[src/rtl/operand_fetch_stage.sv]
// Operand fetch stage: register-file read, writeback bypass, scoreboard
// hazard stall and a registered valid/ready slot toward execute.
module operand_fetch_stage #(
    parameter int DATA_W = 32,
    parameter int ADDR_W = 4,
    parameter int NREG   = 16,
    parameter int OP_W   = 8
) (
    input  logic              clk,
    input  logic              reset,
    input  logic              flush,
    input  logic              in_valid,
    output logic              in_ready,
    input  logic [OP_W-1:0]   in_op,
    input  logic [ADDR_W-1:0] in_rs1,
    input  logic [ADDR_W-1:0] in_rs2,
    input  logic [ADDR_W-1:0] in_rd,
    input  logic              in_wb,
    output logic [ADDR_W-1:0] rf_a1,
    output logic [ADDR_W-1:0] rf_a2,
    input  logic [DATA_W-1:0] rf_d1,
    input  logic [DATA_W-1:0] rf_d2,
    input  logic              wb_valid,
    input  logic [ADDR_W-1:0] wb_addr,
    input  logic [DATA_W-1:0] wb_data,
    output logic              out_valid,
    input  logic              out_ready,
    output logic [OP_W-1:0]   out_op,
    output logic [ADDR_W-1:0] out_rd,
    output logic              out_wb,
    output logic [DATA_W-1:0] out_opa,
    output logic [DATA_W-1:0] out_opb
);

    logic              out_valid_q, out_valid_d;
    logic [OP_W-1:0]   out_op_q, out_op_d;
    logic [ADDR_W-1:0] out_rd_q, out_rd_d;
    logic              out_wb_q, out_wb_d;
    logic [DATA_W-1:0] out_opa_q, out_opa_d;
    logic [DATA_W-1:0] out_opb_q, out_opb_d;
    logic [NREG-1:0]   pend_q, pend_d;

    logic              byp1, byp2, bypd;
    logic              haz1, haz2, hazw;
    logic              hazard, slot_free, fire;
    logic [DATA_W-1:0] opa, opb;

    assign rf_a1 = in_rs1;
    assign rf_a2 = in_rs2;

    // The register file commits wb_data only at the edge, so bypass it here.
    always_comb begin
        byp1      = wb_valid && (wb_addr == in_rs1);
        byp2      = wb_valid && (wb_addr == in_rs2);
        bypd      = wb_valid && (wb_addr == in_rd);
        opa       = byp1 ? wb_data : rf_d1;
        opb       = byp2 ? wb_data : rf_d2;
        haz1      = pend_q[in_rs1] && !byp1;
        haz2      = pend_q[in_rs2] && !byp2;
        hazw      = in_wb && pend_q[in_rd] && !bypd;
        hazard    = haz1 || haz2 || hazw;
        slot_free = !out_valid_q || out_ready;
        in_ready  = slot_free && !hazard && !flush;
        fire      = in_valid && in_ready;
    end

    always_comb begin
        out_valid_d = out_valid_q;
        out_op_d    = out_op_q;
        out_rd_d    = out_rd_q;
        out_wb_d    = out_wb_q;
        out_opa_d   = out_opa_q;
        out_opb_d   = out_opb_q;
        pend_d      = pend_q;
        if (flush) begin
            out_valid_d = 1'b0;
            pend_d      = '0;
        end else begin
            if (fire) begin
                out_valid_d = 1'b1;
                out_op_d    = in_op;
                out_rd_d    = in_rd;
                out_wb_d    = in_wb;
                out_opa_d   = opa;
                out_opb_d   = opb;
            end else if (out_ready) begin
                out_valid_d = 1'b0;
            end
            // Set after clear so an issue to the retiring register stays pending.
            if (wb_valid) begin
                pend_d[wb_addr] = 1'b0;
            end
            if (fire && in_wb) begin
                pend_d[in_rd] = 1'b1;
            end
        end
    end

    always_ff @(posedge clk or negedge reset) begin
        if (!reset) begin
            out_valid_q <= 1'b0;
            out_op_q    <= '0;
            out_rd_q    <= '0;
            out_wb_q    <= 1'b0;
            out_opa_q   <= '0;
            out_opb_q   <= '0;
            pend_q      <= '0;
        end else begin
            out_valid_q <= out_valid_d;
            out_op_q    <= out_op_d;
            out_rd_q    <= out_rd_d;
            out_wb_q    <= out_wb_d;
            out_opa_q   <= out_opa_d;
            out_opb_q   <= out_opb_d;
            pend_q      <= pend_d;
        end
    end

    assign out_valid = out_valid_q;
    assign out_op    = out_op_q;
    assign out_rd    = out_rd_q;
    assign out_wb    = out_wb_q;
    assign out_opa   = out_opa_q;
    assign out_opb   = out_opb_q;

endmodule

[config.mk]
export PLATFORM = asap7
export DESIGN_NAME = operand_fetch_stage
export DESIGN_NICKNAME = d
export VERILOG_FILES = /design/src/rtl/operand_fetch_stage.sv
export SDC_FILE = /design/constraint.sdc
export NUM_CORES = 1
export LEC_CHECK = 0
export ABC_AREA = 1
export BUFFER_PORTS_ARGS = -buffer_cell BUFx2_ASAP7_75t_R
export CAP_MARGIN = 20
export CORE_MARGIN = 2
export CORE_UTILIZATION = 50
export CORNER = BC
export CTS_BUF_LIST = BUFx4_ASAP7_75t_R BUFx8_ASAP7_75t_R
export CTS_CLUSTER_SIZE = 40
export DETAILED_ROUTE_END_ITERATION = 7
export PLACE_DENSITY = 0.78
export SETUP_SLACK_MARGIN = 30.0
export SLEW_MARGIN = 20
export SYNTH_ARGS = -nofsm -noshare
export SYNTH_HDL_FRONTEND = slang
export SYNTH_SLANG_ARGS = --single-unit
[constraint.sdc]
# times in ps, capacitances in fF
create_clock -name clk -period 290 [get_ports clk]
set_clock_uncertainty 20 [all_clocks]
set_input_delay 0 -clock clk [delete_from_list [all_inputs] [get_ports clk]]
set_output_delay 0 -clock clk [all_outputs]
set_load 0.5 [all_outputs]
[asap7_excerpts/config.mk]
# From asap7/config.mk (excerpt)
# A value set with ?= is a default, which the design's own settings replace.
export DONT_USE_CELLS          = *x1p*_ASAP7* *xp*_ASAP7*
export DONT_USE_CELLS          += SDF* ICG*
export IO_PLACER_H             ?= M4
export IO_PLACER_V             ?= M5
export PLACE_DENSITY ?= 0.60
export MIN_ROUTING_LAYER       ?= M2
export MIN_CLK_ROUTING_LAYER   ?= M4
export MAX_ROUTING_LAYER       ?= M7
[asap7_excerpts/tech.lef]
# From asap7/lef/asap7_tech_1x_201209.lef (excerpt)
LAYER M2
  TYPE ROUTING ;
  DIRECTION HORIZONTAL ;
  WIDTH 0.018 ;
  PITCH 0.045 0.036 ;
END M2
LAYER M3
  TYPE ROUTING ;
  DIRECTION VERTICAL ;
  PITCH 0.036 ;
  WIDTH 0.018 ;
END M3
LAYER M4
  TYPE ROUTING ;
  DIRECTION HORIZONTAL ;
  PITCH 0.048 ;
  WIDTH 0.024 ;
END M4
LAYER M5
  TYPE ROUTING ;
  DIRECTION VERTICAL ;
  PITCH 0.048 ;
  WIDTH 0.024 ;
END M5
LAYER M6
  TYPE ROUTING ;
  DIRECTION HORIZONTAL ;
  PITCH 0.064 ;
  WIDTH 0.032 ;
END M6
LAYER M7
  TYPE ROUTING ;
  DIRECTION VERTICAL ;
  PITCH 0.064 ;
  WIDTH 0.032 ;
  TYPE ROUTING ;
  DIRECTION VERTICAL ;
END M7
# From asap7/lef/asap7sc7p5t_28_R_1x_220121a.lef (excerpt)
SITE asap7sc7p5t
  CLASS CORE ;
  SIZE 0.054 BY 0.270 ;
END asap7sc7p5t
[asap7_excerpts/setRC.tcl]
# From asap7/setRC.tcl (excerpt)
# Resistance in kohm and capacitance in fF, per um of wire. Final timing uses extracted values instead.
set_layer_rc -layer M2 -resistance 4.62311E-02 -capacitance 1.84542E-01
set_layer_rc -layer M3 -resistance 3.63251E-02 -capacitance 1.53955E-01
set_layer_rc -layer M4 -resistance 2.03083E-02 -capacitance 1.89434E-01
set_layer_rc -layer M5 -resistance 1.93005E-02 -capacitance 1.71593E-01
set_layer_rc -layer M6 -resistance 1.18619E-02 -capacitance 1.76146E-01
set_layer_rc -layer M7 -resistance 1.25311E-02 -capacitance 1.47030E-01
set_wire_rc -signal -resistance 3.23151E-02 -capacitance 1.73323E-01
set_wire_rc -clock -resistance 5.13971E-02 -capacitance 1.44549E-01
[asap7_excerpts/cells.lib]
/* Excerpt of the cell library that the flow read, with its values unchanged. It holds, for a
   selection of cell families, the type with the most total area after synthesis of the first run.
   It also covers part of the worst setup path after layout of the first run. Delay tables are given
   for some arcs of that path, cut to the rows and columns near its slews and loads. The other
   tables are samples, cut to their first index points. Units and nominal conditions, the same in
   each file, are given once. Other cells, attributes and tables are omitted. */
/* asap7/lib/NLDM/asap7sc7p5t_AO_RVT_FF_nldm_211120.lib.gz */
library (asap7sc7p5t_AO_RVT_FF_nldm_211120) {
  delay_model : table_lookup;
  capacitive_load_unit (1,ff);
  leakage_power_unit : "1pW";
  time_unit : "1ps";
  voltage_unit : "1V";
  nom_temperature : 0;
  nom_voltage : 0.77;
  operating_conditions (PVT_0P77V_0C) {
    process : 1;
    temperature : 0;
    voltage : 0.77;
  }
  lu_table_template (delay_template_7x7_x1) {
    variable_1 : input_net_transition;
    variable_2 : total_output_net_capacitance;
  }
  cell (AO21x1_ASAP7_75t_R) {
    area : 0.08748;
    leakage_power () {
      value : 82.0151;
    }
    pin (Y) {
      direction : output;
      function : "(A1 * A2) + (B)";
      timing () {
        related_pin : "A2";
        timing_sense : positive_unate;
        timing_type : combinational;
        cell_fall (delay_template_7x7_x1) {
          index_1 ("20, 40");
          index_2 ("0.72, 1.44, 2.88");
          values ( \
            "17.4909, 19.6835, 23.4778", \
            "21.1703, 23.4258, 27.2584" \
          );
        }
      }
    }
    pin (A1) {
      direction : input;
      capacitance : 0.620008;
      rise_capacitance : 0.620008;
      fall_capacitance : 0.611597;
    }
    pin (A2) {
      direction : input;
      capacitance : 0.634173;
      rise_capacitance : 0.634173;
      fall_capacitance : 0.634001;
    }
    pin (B) {
      direction : input;
      capacitance : 0.634463;
      rise_capacitance : 0.626818;
      fall_capacitance : 0.634463;
    }
  }
}
/* asap7/lib/NLDM/asap7sc7p5t_INVBUF_RVT_FF_nldm_220122.lib.gz */
library (asap7sc7p5t_INVBUF_RVT_FF_nldm_211120) {
  lu_table_template (delay_template_7x7_x1) {
    variable_1 : input_net_transition;
    variable_2 : total_output_net_capacitance;
  }
  cell (BUFx12f_ASAP7_75t_R) {
    area : 0.26244;
    pin (Y) {
      direction : output;
      function : "A";
      timing () {
        related_pin : "A";
        timing_sense : positive_unate;
        timing_type : combinational;
        cell_fall (delay_template_7x7_x1) {
          index_1 ("20, 40, 80");
          index_2 ("5.76, 11.52, 23.04");
          values ( \
            "16.8647, 18.6264, 21.5805", \
            "21.2243, 23.0763, 26.1282", \
            "27.3667, 29.3252, 32.5475" \
          );
        }
      }
    }
    pin (A) {
      direction : input;
      capacitance : 2.60175;
      rise_capacitance : 2.60175;
      fall_capacitance : 2.59691;
    }
  }
}
/* asap7/lib/NLDM/asap7sc7p5t_OA_RVT_FF_nldm_211120.lib.gz */
library (asap7sc7p5t_OA_RVT_FF_nldm_211120) {
  lu_table_template (delay_template_7x7_x1) {
    variable_1 : input_net_transition;
    variable_2 : total_output_net_capacitance;
  }
  cell (OAI21x1_ASAP7_75t_R) {
    area : 0.11664;
    pin (Y) {
      direction : output;
      function : "(!A1 * !A2) + (!B)";
      timing () {
        related_pin : "A2";
        timing_sense : negative_unate;
        timing_type : combinational;
        cell_rise (delay_template_7x7_x1) {
          index_1 ("5, 10, 20");
          index_2 ("0.72, 1.44");
          values ( \
            "7.62249, 9.5004", \
            "8.79694, 10.7015", \
            "10.6223, 12.7978" \
          );
        }
      }
    }
    pin (A1) {
      direction : input;
      capacitance : 1.23921;
      rise_capacitance : 1.23921;
      fall_capacitance : 1.22492;
    }
    pin (A2) {
      direction : input;
      capacitance : 1.07892;
      rise_capacitance : 1.07761;
      fall_capacitance : 1.07892;
    }
    pin (B) {
      direction : input;
      capacitance : 1.37889;
      rise_capacitance : 1.37827;
      fall_capacitance : 1.37889;
    }
  }
}
/* asap7/lib/NLDM/asap7sc7p5t_SIMPLE_RVT_FF_nldm_211120.lib.gz */
library (asap7sc7p5t_SIMPLE_RVT_FF_nldm_250407) {
  lu_table_template (delay_template_7x7) {
    variable_1 : input_net_transition;
    variable_2 : total_output_net_capacitance;
  }
  power_lut_template (power_template_7x7) {
    variable_1 : input_transition_time;
    variable_2 : total_output_net_capacitance;
  }
  cell (NAND3x1_ASAP7_75t_R) {
    area : 0.16038;
    pin (Y) {
      direction : output;
      function : "(!A) + (!B) + (!C)";
      timing () {
        related_pin : "C";
        timing_sense : negative_unate;
        timing_type : combinational;
        cell_rise (delay_template_7x7) {
          index_1 ("10, 20");
          index_2 ("2.88, 5.76");
          values ( \
            "18.5541, 26.3416", \
            "21.9882, 29.7872" \
          );
        }
      }
    }
    pin (A) {
      direction : input;
      capacitance : 1.42068;
      rise_capacitance : 1.41627;
      fall_capacitance : 1.42068;
    }
    pin (B) {
      direction : input;
      capacitance : 1.38196;
      rise_capacitance : 1.38196;
      fall_capacitance : 1.33708;
    }
    pin (C) {
      direction : input;
      capacitance : 1.33341;
      rise_capacitance : 1.33341;
      fall_capacitance : 1.28371;
    }
  }
  cell (NOR2x1_ASAP7_75t_R) {
    area : 0.08748;
    cell_leakage_power : 45.8729;
    leakage_power () {
      value : 45.8729;
    }
    pin (Y) {
      direction : output;
      function : "(!A * !B)";
      timing () {
        related_pin : "B";
        timing_sense : negative_unate;
        timing_type : combinational;
        cell_rise (delay_template_7x7) {
          index_1 ("10, 20, 40");
          index_2 ("0.72, 1.44");
          values ( \
            "7.35075, 9.4301", \
            "9.11875, 11.9025", \
            "11.4874, 15.1058" \
          );
        }
      }
      internal_power () {
        related_pin : "B";
        rise_power (power_template_7x7) {
          index_1 ("5, 10");
          index_2 ("0.72, 1.44");
          values ( \
            "0.582777, 0.596245", \
            "0.567803, 0.578972" \
          );
        }
      }
    }
    pin (A) {
      direction : input;
      capacitance : 1.08944;
      rise_capacitance : 1.05275;
      fall_capacitance : 1.08944;
    }
    pin (B) {
      direction : input;
      capacitance : 1.10419;
      rise_capacitance : 1.10419;
      fall_capacitance : 1.10223;
    }
  }
}
/* asap7/lib/NLDM/asap7sc7p5t_SEQ_RVT_FF_nldm_220123.lib */
library (asap7sc7p5t_SEQ_RVT_FF_nldm_220123) {
  lu_table_template (delay_template_7x7) {
    variable_1 : input_net_transition;
    variable_2 : total_output_net_capacitance;
  }
  power_lut_template (passive_power_template_7x1) {
    variable_1 : input_transition_time;
  }
  cell (DFFASRHQNx1_ASAP7_75t_R) {
    area : 0.37908;
    leakage_power () {
      value : 190.671;
    }
    pin (QN) {
      direction : output;
      function : "IQN";
      timing () {
        related_pin : "CLK";
        timing_sense : non_unate;
        timing_type : rising_edge;
        cell_fall (delay_template_7x7) {
          index_1 ("20, 40");
          index_2 ("2.88, 5.76");
          values ( \
            "51.0991, 60.73", \
            "55.2367, 64.8754" \
          );
        }
      }
    }
    pin (CLK) {
      direction : input;
      capacitance : 0.503152;
      rise_capacitance : 0.503152;
      fall_capacitance : 0.502958;
      internal_power () {
        when : "(!D * !RESETN * !SETN * !QN)";
        rise_power (passive_power_template_7x1) {
          index_1 ("5, 10, 20");
          values ( \
            "0.3345, 0.32966, 0.324972" \
          );
        }
      }
    }
    pin (D) {
      direction : input;
      capacitance : 0.623429;
      rise_capacitance : 0.623429;
      fall_capacitance : 0.620511;
    }
    pin (RESETN) {
      direction : input;
      capacitance : 0.802909;
      rise_capacitance : 0.802909;
      fall_capacitance : 0.800303;
    }
    pin (SETN) {
      direction : input;
      capacitance : 1.16446;
      rise_capacitance : 1.16211;
      fall_capacitance : 1.16446;
    }
    ff (IQN,IQNN) {
      clear : "!SETN";
      clocked_on : "CLK";
      next_state : "!D";
      preset : "!RESETN";
    }
  }
}
* After elaboration in Yosys (flattened, before gate mapping)
Cells that the tools add are included.
** Storage, ports and cells
- Flip-flop bits (word level) :: 94
- Latch bits :: 0
- Memory bits (writable) :: 0
- Bits in read-only memories :: 0
- Output and inout port bits :: 87
- Word-level logic and storage cells :: 63
- Memories kept :: 0
** Cells by class
- Add/sub/neg operators :: 0
- Multipliers :: 0
- Divide/modulo/power cells :: 0
- Order comparisons :: 6
- Eq/ne operators :: 3
- Shifts and indexed selects :: 0
- Multiplexer cells :: 19
- Bitwise gates (word level) :: 4
- Reduce and logical (&&, ||, !) cells :: 24
** Operator list (count)
- two-way mux 16 bit :: 4
- two-way mux 32 bit :: 2
- < comparator 4 x 5 -> 1 bit (second input constant) :: 4
- AND 16 bit :: 1
- NOT 16 bit :: 1
- OR 16 bit :: 1
- logical AND 1 bit :: 13
- binary-select mux 1 bit (select 4 bit) :: 3
- == test 4 bit :: 3
- demux 1 bit (select 4 bit) :: 2
- >= comparator 4 x 1 -> 1 bit (second input constant) :: 2
- two-way mux 1 bit :: 8
- zero test 1 bit :: 6
- logical OR 1 bit :: 3
- nonzero test 3 bit :: 1
- AND reduction 2 bit :: 1
- NOT 1 bit :: 1

* Depth between registers and ports, before layout
Gate-level depths: netlist of the first run.
- Depth after elaboration :: 13
- Mapped depth :: 14
- Gate-level depth less buffers :: 11

* Least setup slack after synthesis of the first run
Ideal clock, no wire load.
- Path type :: register -> register
- Start point :: reg pend_q[10]
- End point :: reg out_opa_q[2], in the netlist out_opa[2]
- Library setup time :: 14.7 ps
- Data arrival time :: 198.9 ps
- Setup slack :: 56.4 ps
- Cell stages (with the launch flop) :: 12
- Path buffers :: 1
- Clock period less this slack :: 233.6 ps
- Cell sequence :: DFFASRHQNx1 INVx1 NOR2x1 OAI21x1 NOR2x1 NOR2x1 OAI21x1 NAND3x1 NOR2x2 BUFx2 NOR2x1 AO21x1
** Between the ends
- Cells in the longest elaborated chain, start to end :: 10
** Ends and longest elaborated chain
- start, declared :: RTL line 41 : logic [NREG-1:0] pend_q, pend_d;
- start signal, assigned :: RTL line 115 : pend_q <= pend_d;
- binary-select mux 1 bit (select 4 bit), on equally long branches :: RTL line 58, 59, 60
- two-way mux 1 bit, on equally long branches :: RTL line 58, 59, 60
- logical AND 1 bit, on equally long branches :: RTL line 58, 59, 60
- logical OR 1 bit / logical AND 1 bit (equally long branches) :: RTL line 61, 60
- logical OR 1 bit (*) :: RTL line 61 : hazard = haz1 || haz2 || hazw;
- zero test 1 bit (*) :: RTL line 63 : in_ready = slot_free && !hazard && !flush;
- logical AND 1 bit (*) (2 in series) :: RTL line 63
- logical AND 1 bit (*) :: RTL line 64 : fire = in_valid && in_ready;
- AND reduction 2 bit (no line) (*)
- end signal, assigned :: RTL line 113 : out_opa_q <= out_opa_d;
- end, declared :: RTL line 39 : logic [DATA_W-1:0] out_opa_q, out_opa_d;
Mark *: on every way between the ends. The rest lies on a longest branch, timed or not. The select of a mux whose other input is x is not followed.
A chain may end at the register's enable or synchronous reset.

* Final worst setup path of the first run
- Start point :: reg pend_q[11]
- End point :: reg out_opa_q[10], in the netlist out_opa[10]
The elaborated chain is that of the path after synthesis.

* Use of the excerpt's cells after synthesis of the first run
** Cells by type
- DFFASRHQNx1 :: count 94, total area 35.634 µm²
- NOR2x1 :: count 181, total area 15.834 µm²
- AO21x1 :: count 164, total area 14.347 µm²
- OAI21x1 :: count 24, total area 2.799 µm²
- NAND3x1 :: count 17, total area 2.726 µm²
- types not in the excerpt (19) :: count 282, total area 20.572 µm²
- all cells :: count 762, total area 91.912 µm²

* Cell delays on the worst setup path of the routed design of the first run
Loads are pin plus wire capacitance. Wire resistance can move a delay away from a plain table lookup.
** Launch
- Path type :: register -> register
- Clock arrival at the launching flip-flop :: 50.3 ps
** Arc by arc
- DFFASRHQNx1 :: pins CLK to QN, edges rise to fall, input wire delay 0.0 ps, slew at the input 22.7 ps, output load 4.73 fF, arc delay 57.4 ps
- AO21x1 :: pins A2 to Y, edges fall to fall, input wire delay 1.0 ps, slew at the input 38.5 ps, output load 1.23 fF, arc delay 22.4 ps
- OAI21x1 :: pins A2 to Y, edges fall to rise, input wire delay 0.1 ps, slew at the input 10.3 ps, output load 1.21 fF, arc delay 10.1 ps
- NOR2x1 :: pins B to Y, edges rise to fall, input wire delay 0.1 ps, slew at the input 13.8 ps, output load 1.38 fF, arc delay 9.7 ps
- NOR2x1 :: pins A to Y, edges fall to rise, input wire delay 0.2 ps, slew at the input 14.1 ps, output load 1.34 fF, arc delay 10.5 ps
- OAI21x1 :: pins A1 to Y, edges rise to fall, input wire delay 0.1 ps, slew at the input 12.6 ps, output load 1.71 fF, arc delay 9.0 ps
- NAND3x1 :: pins C to Y, edges fall to rise, input wire delay 0.3 ps, slew at the input 13.1 ps, output load 3.17 fF, arc delay 20.3 ps
- NOR2x2 :: pins B to Y, edges rise to fall, input wire delay 0.4 ps, slew at the input 29.0 ps, output load 2.91 fF, arc delay 12.9 ps
- BUFx6f :: pins A to Y, edges fall to fall, input wire delay 0.2 ps, slew at the input 14.6 ps, output load 13.47 fF, arc delay 18.2 ps
- BUFx12f :: pins A to Y, edges fall to fall, input wire delay 3.9 ps, slew at the input 20.3 ps, output load 20.97 fF, arc delay 17.9 ps
- NOR2x1 :: pins B to Y, edges fall to rise, input wire delay 8.5 ps, slew at the input 30.4 ps, output load 1.00 fF, arc delay 11.6 ps
- AO21x1 :: pins B to Y, edges rise to rise, input wire delay 0.1 ps, slew at the input 14.7 ps, output load 0.93 fF, arc delay 13.4 ps
** End of the path
- Data arrival time :: 278.7 ps
- Required time :: 307.9 ps
- Setup slack :: 29.2 ps

==> results of run 1 <==
critical path, cell delays in order (launching register included):
cell and delay (ps):
DFFASRHQNx1 57, AO21x1 22, OAI21x1 10, NOR2x1 10, NOR2x1 11, OAI21x1 9, NAND3x1 20, NOR2x2 13
BUFx6f 18, BUFx12f 18, NOR2x1 12, AO21x1 13
sequential cells by signal, indices dropped and copies added (netlist names):
name	flops
out_op	8
out_opa	32
out_opb	32
out_rd	4
out_valid	1
out_wb	1
pend_q	16
cells by family (layout without fill, tap and decap cells):
family | count (synthesis) | count (layout) | share of synthesized area
XOR/XNOR | 9 | 9 | 0.0157
flip-flops | 94 | 94 | 0.388
buffers and inverters | 191 | 815 | 0.114
AND/OR/NAND/NOR | 245 | 245 | 0.247
AO/OA/AOI/OAI | 222 | 222 | 0.235
other | 1 | 94 | 0.000476
report_power, final:
group | total (mW) | switching, mW | internal, mW
logic | 0.829 | 0.362 | 0.466
clock network | 0.280 | 0.179 | 0.101
registers | 0.705 | 0.115 | 0.590
total | 1.81 | 0.656 | 1.16
area by class of cell:
| type | count | area [um2] |
|---|---|---|
| repair buffers | 666 | 50.2 |
| multi-input cells | 476 | 45.9 |
| flip-flops and latches | 94 | 35.6 |
| fillers | 686 | 32.5 |
| inverters | 134 | 5.90 |
| tie cells | 94 | 4.11 |
| well taps | 98 | 2.86 |
| clock buffers | 10 | 1.09 |
| clock inverters | 5 | 0.423 |
worst paths after layout:
check,startpoint,endpoint,slack (ps),cells past startpoint
hold / removal,rf_d1[21],out_opa[21],2,7
setup / recovery,pend_q[11],out_opa[10],29,11
min in group asynchronous,reset,out_opa[8],7,7
setup reg to reg,pend_q[11],out_opa[10],29,11
hold reg to reg,out_opa[29],out_opa[29],33,2
max in group asynchronous,reset,out_opa[24],168,8
layout by cell type, fill, tap and decap left out:
cell,count
AO21x1,164
INVx5,1
OAI21x1,24
AOI22x1,2
AOI211x1,8
INVx1,131
XNOR2x2,4
BUFx8,1
TIEHIx1,94
AND3x1,22
NAND2x1,6
XOR2x2,5
AND2x2,16
BUFx12f,4
BUFx3,10
NAND3x1,17
BUFx4f,3
AOI21x1,22
NOR2x1,181
INVx2,4
OA21x2,2
BUFx2,639
INVx4,3
DFFASRHQNx1,94
OR4x2,1
BUFx4,11
NAND2x2,1
NOR2x2,1
BUFx6f,8
through the flow:
| stage | instance area, um2 | std cells | worst slack, ps | power (mW) | utilization |
|---|---|---|---|---|---|
| 2_1_floorplan | 96.0 | 855 | 56.4 | 1.09 | - |
| 3_3_place_gp | 112 | 1132 | 27.9 | 1.34 | 0.629 |
| 3_5_place_dp | 112 | 1132 | 25.1 | 1.35 | 0.629 |
| 4_1_cts | 131 | 1381 | 32.9 | 1.69 | 0.734 |
| 5_1_grt | 146 | 1577 | 24.5 | 1.86 | 0.818 |
| 6_report | 146 | 1577 | 29.2 | 1.81 | 0.818 |
repair_timing:
| item | CTS | global route |
|---|---|---|
| pin swaps | 1 | 5 |
| endpoints found under the hold margin | 188 | 94 |
| endpoints found under the setup margin | 45 | 70 |
| cloned | 0 | 2 |
| setup buffers | 2 | 0 |
| hold buffers | 232 | 194 |
| resized for setup | 0 | 14 |
metal layers:
metal / global-route usage / routed length (um) / up-vias / share of wire
M7: 0 / 2 / - / 0.00056
M6: 0 / 0 / 2 / 0
M5: 0.0427 / 251 / 8 / 0.071
M4: 0.0516 / 526 / 242 / 0.15
M3: 0.219 / 1800 / 1085 / 0.51
M2: 0.210 / 972 / 5156 / 0.27
M1: - / - / 3701 / -
==> impl_metrics.env, run 1 <==
export IMPL_status="completed"
export IMPL_ios=214
export IMPL_insertion_delay_ps=50
export IMPL_area_delta_synth_final_pct=59.0
export IMPL_drive_gt1_frac=0.483
export IMPL_peakVddDrop_v=0.00421
export IMPL_tightest_slew_ps=242
export IMPL_slew_headroom=0.243
export IMPL_cp_required_ps=308
export IMPL_syn_area_um2=91.9
export IMPL_htreeDepth=3
export IMPL_setup_viol_count_final=0
export IMPL_fin_crit_sh=0.899
export IMPL_clock_sinks=94
export IMPL_powerDensity_mw_per_mm2=12400
export IMPL_synth_top_cell_by_area="DFFASRHQNx1"
export IMPL_antenna_left=0
export IMPL_yosysMostFrequentCell="NOR2x1"
export IMPL_critical_path_arrival_ps=279
export IMPL_root_buffer="BUFx4"
export IMPL_holdCritPathClass="in2reg"
export IMPL_cts_tree="done"
export IMPL_grt_max_degree=65
export IMPL_synth_top_area_share=0.388
export IMPL_overflow=0
export IMPL_hpwl_mm=1.89
export IMPL_cts_buffer_depth=2
export IMPL_syn_area_per_cell_um2=0.121
export IMPL_core_um2=179
export IMPL_timing_hold_ws_ps=1.62
export IMPL_critPathLaunchType="flop"
export IMPL_synth_area_leaders="DFFASRHQNx1 (39%), NOR2x1 (17%), AO21x1 (16%)"
export IMPL_dr_first_iter_drc_count=211
export IMPL_crit_type="reg2reg"
export IMPL_tns_ps=0
export IMPL_start_util=0.515
export IMPL_fp_row_count=49
export IMPL_clock_fmax_mhz=3830
export IMPL_yosysWarnings=1
export IMPL_grt_pass1_wl_mm=4.23
export IMPL_routed_wl_mm=3.56
export IMPL_syn_inst=762
export IMPL_vias=10194
export IMPL_io_buffers=213
export IMPL_drc_errors=0
export IMPL_dieArea_um2=308
export IMPL_synthTopCellsByCount="NOR2x1 (181), AO21x1 (164), INVx1 (131)"
export IMPL_synth_cell_types=24
export IMPL_slew_violations=0
export IMPL_ys_seq_elements=94
export IMPL_min_period_ps=261
export IMPL_diodes=0
export IMPL_grt_pass1_vias=8290
export IMPL_synthArstFlopShare=1.00
export IMPL_power_leakage_nw=72.0
export IMPL_die_h_um=17.6
export IMPL_die_x_um=17.6
export IMPL_hold_violations=0
export IMPL_drv_cap=0
export IMPL_finalWeightedCongestion=0.581
export IMPL_grtUsageTotal=0.107
export IMPL_fin_nets=1602
export IMPL_dr_pass1_iters=4
export IMPL_cp_max_fo=20
export IMPL_vias_per_cell=6.46
export IMPL_cts_buffers=9
export IMPL_rsz0062_at_grt="yes"
export IMPL_routedWlPerCell_um=2.25
export IMPL_end_kind="flop"
export IMPL_synth_main_ff_cell="DFFASRHQNx1"
export IMPL_ys_seq_area_frac=0.388
export IMPL_clk_pin_slew_ps=23
No activity file was read; power rests on OpenSTA's default activity.
==> inputs of run 2 (changes only) <==
--- a/config.mk
+++ b/config.mk
@@ -5,7 +5,6 @@
 export SDC_FILE = /design/constraint.sdc
 export NUM_CORES = 1
 export LEC_CHECK = 0
-export ABC_AREA = 1
 export BUFFER_PORTS_ARGS = -buffer_cell BUFx2_ASAP7_75t_R
 export CAP_MARGIN = 20
 export CORE_MARGIN = 2
==> impl_metrics.env, run 2 <==
export IMPL_holdCritPathClass="in2async"
export IMPL_ys_seq_elements=94
export IMPL_die_h_um=17.5
export IMPL_setup_slack_ps=-4.31
export IMPL_end_kind="flop"
export IMPL_grt_pass1_vias=8487
export IMPL_yosysWarnings=1
export IMPL_clock_sinks=94
export IMPL_synth_top_cell_by_area="DFFASRHQNx1"
export IMPL_cp_required_ps=315
export IMPL_final_cell_mix="BUFx2 (519), INVx1 (102), DFFASRHQNx1 (94), TIEHIx1 (94), OR3x1 (83)"
export IMPL_syn_area_um2=90.8
export IMPL_htreeDepth=3
export IMPL_clockPowerShare=0.144
export IMPL_drc_errors=0
export IMPL_start_util=0.512
export IMPL_dieArea_um2=305
export IMPL_critPathMaxStageDelay_ps=55
export IMPL_grtUsageTotal=0.124
export IMPL_fillers=720
export IMPL_root_buffer="BUFx4"
export IMPL_yosysMostFrequentCell="INVx1"
export IMPL_critPathLaunchType="flop"
export IMPL_p_int_mw=1.39
export IMPL_grt_pass1_wl_mm=4.77
export IMPL_peakVddDrop_v=0.00473
export IMPL_dr_first_iter_drc_count=257
export IMPL_pwr_share_seq=0.370
export IMPL_path_cells="NAND2x1 > OA211x2 > OA33x2 > AO33x2 > BUFx3 > BUFx6f > BUFx6f > BUFx12f > BUFx12f > OR3x1 > OA21x2"
export IMPL_hold_violations=0
export IMPL_routed_wl_mm=3.53
export IMPL_overflow=0
export IMPL_critPathSlowestCell="DFFASRHQNx1"
export IMPL_p_sw_mw=0.641
export IMPL_r2r_slack_ps=-4
export IMPL_synth_cell_types=35
export IMPL_timing_hold_ws_ps=0.996
export IMPL_layout_cells_most_common="BUFx2"
export IMPL_synthTopCellsByCount="INVx1 (102), DFFASRHQNx1 (94), OR3x1 (83)"
export IMPL_dp_cells=1059
export IMPL_io_buffers=213
export IMPL_synth_top_area_share=0.393
export IMPL_drive_gt1_frac=0.614
export IMPL_synthArstFlopShare=1.00
export IMPL_cts_buffers=9
export IMPL_min_period_ps=294
export IMPL_crit_start="pend_q[3]"
export IMPL_insertion_delay_ps=49
export IMPL_vias=9944
export IMPL_r2r_start="pend_q[3]"
export IMPL_switching_share=0.316
export IMPL_rsz0062_at_grt="yes"
export IMPL_slew_headroom=0.672
export IMPL_critical_path_arrival_ps=320
export IMPL_fin_nets=1452
export IMPL_hpwl_mm=1.95
export IMPL_powerDensity_mw_per_mm2=14400
export IMPL_final_area_um2=141
export IMPL_cts_buffer_depth=2
export IMPL_cts_tree="done"
export IMPL_slew_violations=0
export IMPL_ys_seq_area_frac=0.393
export IMPL_finalNonFillerCells=1427
export IMPL_diodes=0
export IMPL_setup_viol_count_final=36
export IMPL_reg2regPathDepth=11
export IMPL_core_um2=177
export IMPL_clock_fmax_mhz=3400
export IMPL_syn_inst=706
export IMPL_placed_area_um2=109
export IMPL_violations="setup timing"
export IMPL_cp_max_fo=8
export IMPL_power_leakage_nw=82.2
export IMPL_synth_area_leaders="DFFASRHQNx1 (39%), OA21x2 (8.7%), OR3x1 (8.0%)"
export IMPL_drv_cap=0
export IMPL_routedWlPerCell_um=2.47
export IMPL_dp_worst_setup_slack_ps=27.2
export IMPL_dr_pass1_iters=6
export IMPL_finalWeightedCongestion=0.602
export IMPL_syn_area_per_cell_um2=0.129
export IMPL_status="finished with violations"
export IMPL_vias_per_cell=6.97
export IMPL_clk_pin_slew_ps=20
export IMPL_area_delta_synth_final_pct=55.0
export IMPL_grt_max_degree=66
export IMPL_endpoint="out_opb[30]"
export IMPL_r2r_end="out_opb[30]"
export IMPL_pwr_share_comb=0.486
export IMPL_tightest_slew_ps=105
export IMPL_crit_type="reg2reg"
export IMPL_antenna_left=0
export IMPL_fp_row_count=49
export IMPL_ios=214
export IMPL_die_x_um=17.5
export IMPL_synth_main_ff_cell="DFFASRHQNx1"
export IMPL_fin_crit_sh=1.01
## run 2: cell families after synthesis
family,after synthesis,share of synthesized area
AOI/OAI and AO/OA,206,0.241
xor gates and xnor gates,16,0.0283
buffers and inverters,168,0.120
DFF,94,0.393
other,1,0.000482
and+or+nand+nor,221,0.218
## run 2: what timing repair did
item / in CTS / in global routing
setup buffers: 23 / 5
resized for setup: 53 / 4
cloned: 18 / 0
endpoints found under the hold margin: 171 / 63
hold buffers: 226 / 81
endpoints found under the setup margin: 86 / 95
pin swaps: 30 / 2
## run 2: critical path: cells and delay by family (launching register included)
family | cells | cell delay (ps)
flip-flops | 1 | 55
AO/OA/AOI/OAI | 4 | 105
AND/OR/NAND/NOR | 2 | 29
buffers and inverters | 5 | 75
## run 2: worst min path at each step
stage	startpoint	slack, ps	depth (start not counted)	to
after global placement	reset	-0.3	1	out_opa[27]
after floorplan	reset	-37	0	out_op[0]
final	reset	1	7	out_opa[29]
after detailed placement	reset	0.8	1	out_opa[22]
after global routing	rf_d1[18]	0.6	6	out_opa[18]
after CTS	wb_data[10]	-24	4	out_opa[10]
## run 2: through the flow
stage | util | power (mW) | TNS [ps]
after detailed placement | 0.614 | 1.54 | 0
after floorplan | - | 1.24 | 0
after CTS | 0.757 | 1.97 | -0.468
after global placement | 0.614 | 1.53 | 0
final | 0.794 | 2.03 | -61.8
after global routing | 0.794 | 2.08 | -303
## run 2: metal layers
metal,global-route usage,up-vias,wire (um)
M7,0,-,0
M6,0,0,0
M5,0.0449,2,209
M4,0.0452,199,583
M3,0.256,1193,1750
M2,0.258,5070,985
M1,-,3480,-
## run 2: cell type report
class | count | area, um2 | share of cell area
tie cells | 94 | 4.11 | 0.0292
clock inverters | 3 | 0.219 | 0.00155
multi-input cells | 443 | 44.2 | 0.314
inverters | 103 | 4.52 | 0.0321
clock buffers | 12 | 1.44 | 0.0103
flip-flops and latches | 94 | 35.6 | 0.253
well taps | 98 | 2.86 | 0.0203
repair buffers | 580 | 47.7 | 0.339
## run 2: power by group through the flow
stage | sequential, mW | combinational, mW | clock (mW)
CTS | 0.746 | 0.934 | 0.290
detailed placement | 0.760 | 0.777 | 0
floorplan | 0.755 | 0.485 | 0
global route | 0.756 | 1.02 | 0.306
global placement | 0.758 | 0.773 | 0
finish | 0.751 | 0.986 | 0.293
==> inputs of run 3 (changes only) <==
--- a/config.mk
+++ b/config.mk
@@ -7,13 +7,16 @@
 export LEC_CHECK = 0
 export BUFFER_PORTS_ARGS = -buffer_cell BUFx2_ASAP7_75t_R
 export CAP_MARGIN = 20
+export CELL_PAD_IN_SITES_DETAIL_PLACEMENT = 0
+export CELL_PAD_IN_SITES_GLOBAL_PLACEMENT = 1
+export CORE_ASPECT_RATIO = 0.7
 export CORE_MARGIN = 2
-export CORE_UTILIZATION = 50
+export CORE_UTILIZATION = 42
 export CORNER = BC
 export CTS_BUF_LIST = BUFx4_ASAP7_75t_R BUFx8_ASAP7_75t_R
 export CTS_CLUSTER_SIZE = 40
 export DETAILED_ROUTE_END_ITERATION = 7
-export PLACE_DENSITY = 0.78
+export PLACE_DENSITY_LB_ADDON = 0.1
 export SETUP_SLACK_MARGIN = 30.0
 export SLEW_MARGIN = 20
 export SYNTH_ARGS = -nofsm -noshare
==> impl_metrics.env, run 3 (synthesis gave the netlist of run 2 again) <==
export IMPL_critPathMaxStageDelay_ps=54
export IMPL_peakVddDrop_v=0.00357
export IMPL_crit_buf_inv=3
export IMPL_critPathLaunchType="flop"
export IMPL_slew_headroom=0.608
export IMPL_htreeDepth=3
export IMPL_crit_type="reg2out"
export IMPL_start_util=0.437
export IMPL_fin_nets=1441
export IMPL_hold_start="wb_addr[1]"
export IMPL_clock_fmax_mhz=3490
export IMPL_drive_gt1_frac=0.611
export IMPL_grtUsageTotal=0.102
export IMPL_fillers=1129
export IMPL_grt_pass1_vias=8142
export IMPL_critical_path_arrival_ps=267
export IMPL_r2r_slack_ps=6
export IMPL_end_kind="output port"
export IMPL_tightest_slew_ps=125
export IMPL_grt_max_degree=44
export IMPL_timing_hold_ws_ps=3.09
export IMPL_drv_cap=0
export IMPL_die_x_um=21.6
export IMPL_routed_wl_mm=3.18
export IMPL_vias_per_cell=6.62
export IMPL_hold_violations=0
export IMPL_dr_pass1_iters=4
export IMPL_power_leakage_nw=77.1
export IMPL_setup_slack_ps=3.49
export IMPL_dp_worst_setup_slack_ps=20.2
export IMPL_final_util=0.657
export IMPL_diodes=0
export IMPL_core_um2=208
export IMPL_cp_max_fo=4
export IMPL_io_buffers=213
export IMPL_finalWeightedCongestion=0.563
export IMPL_clk_pin_slew_ps=23
export IMPL_routedWlPerCell_um=2.26
export IMPL_die_h_um=16.3
export IMPL_path_cells="NAND2x1 > OA211x2 > OA33x2 > AO33x2 > BUFx12f > OR4x1 > INVx2 > BUFx3"
export IMPL_root_buffer="BUFx4"
export IMPL_hpwl_mm=2.11
export IMPL_cp_required_ps=270
export IMPL_dieArea_um2=352
export IMPL_insertion_delay_ps=51
export IMPL_antenna_left=0
export IMPL_crit_start="pend_q[11]"
export IMPL_critPathSlowestCell="DFFASRHQNx1"
export IMPL_clock_sinks=94
export IMPL_grt_pass1_wl_mm=4.52
export IMPL_r2r_start="pend_q[11]"
export IMPL_cp_top_family="compound AO/OA/AOI/OAI gates"
export IMPL_multi_input_area_um2=44.2
export IMPL_overflow=0
export IMPL_cts_buffers=9
export IMPL_ff_latch_area_um2=35.6
export IMPL_slew_violations=0
export IMPL_powerDensity_mw_per_mm2=14100
export IMPL_vias=9313
export IMPL_drc_errors=0
export IMPL_final_cell_mix="BUFx2 (518), INVx1 (101), DFFASRHQNx1 (94), TIEHIx1 (94), OR3x1 (83)"
export IMPL_area_delta_synth_final_pct=50.4
export IMPL_fin_total_pwr_mw=1.93
export IMPL_cts_tree="done"
export IMPL_min_period_ps=287
export IMPL_tns_ps=0
export IMPL_layout_cells_most_common="BUFx2"
export IMPL_fp_row_count=44
export IMPL_cts_buffer_depth=2
export IMPL_setup_viol_count_final=0
export IMPL_rsz0062_at_grt="yes"
export IMPL_status="completed"
export IMPL_holdCritPathClass="in2reg"
export IMPL_dr_first_iter_drc_count=166
export IMPL_fin_crit_sh=0.988
export IMPL_ios=214
## run 3: tightest hold or removal path, stage by stage
cell and delay [ps]:
BUFx2 10, BUFx2 19, AND3x1 31, AO21x1 18
OAI22x1 7
## run 3: through the flow
| step | instances | instance area, um2 |
|---|---|---|
| final | 1407 | 136 |
| after global routing | 1407 | 136 |
| after CTS | 1321 | 130 |
| after detailed placement | 1053 | 108 |
| after global placement | 1053 | 108 |
| after floorplan | 799 | 94.8 |
## run 3: layer usage
| metal | vias to the layer above | track usage | wire length (um) |
|---|---|---|---|
| M4 | 134 | 0.0591 | 499 |
| M3 | 807 | 0.190 | 1400 |
| M2 | 4911 | 0.225 | 1100 |
| M6 | 0 | 0 | 0 |
| M1 | 3459 | - | - |
| M5 | 2 | 0.0291 | 182 |
| M7 | - | 0 | 0 |
## run 3: power by group
group	internal, mW	switching [mW]
Sequential	0.695	0.0515
Combinational	0.519	0.381
Clock	0.0975	0.187
## run 3: path summary, 6_finish.rpt
check / depth (start not counted) / endpoint
max in group asynchronous: 7 / out_op[0]
worst min-delay path: 5 / pend_q[14]
worst max register to register: 9 / out_opb[1]
worst min register to register: 2 / out_opa[29]
worst max-delay path: 8 / in_ready
min in group asynchronous: 7 / out_opb[30]
## run 3: layout make-up
type                    count  share of cell area
clock buffers              10             0.00748
clock inverters             6             0.00555
inverters                 103              0.0332
multi-input cells         443               0.324
flip-flops and latches     94               0.261
well taps                  88              0.0188
tie cells                  94              0.0301
repair buffers            569               0.320
## run 3: what timing repair did
action                                  in CTS  in global routing
pin swaps                                    1                  1
gates resized for setup                     29                  5
hold buffers                               222                 84
cloned                                       6                  0
endpoints found under the setup margin      78                 95
hold endpoints to repair                   127                 65
setup buffers                               24                  2
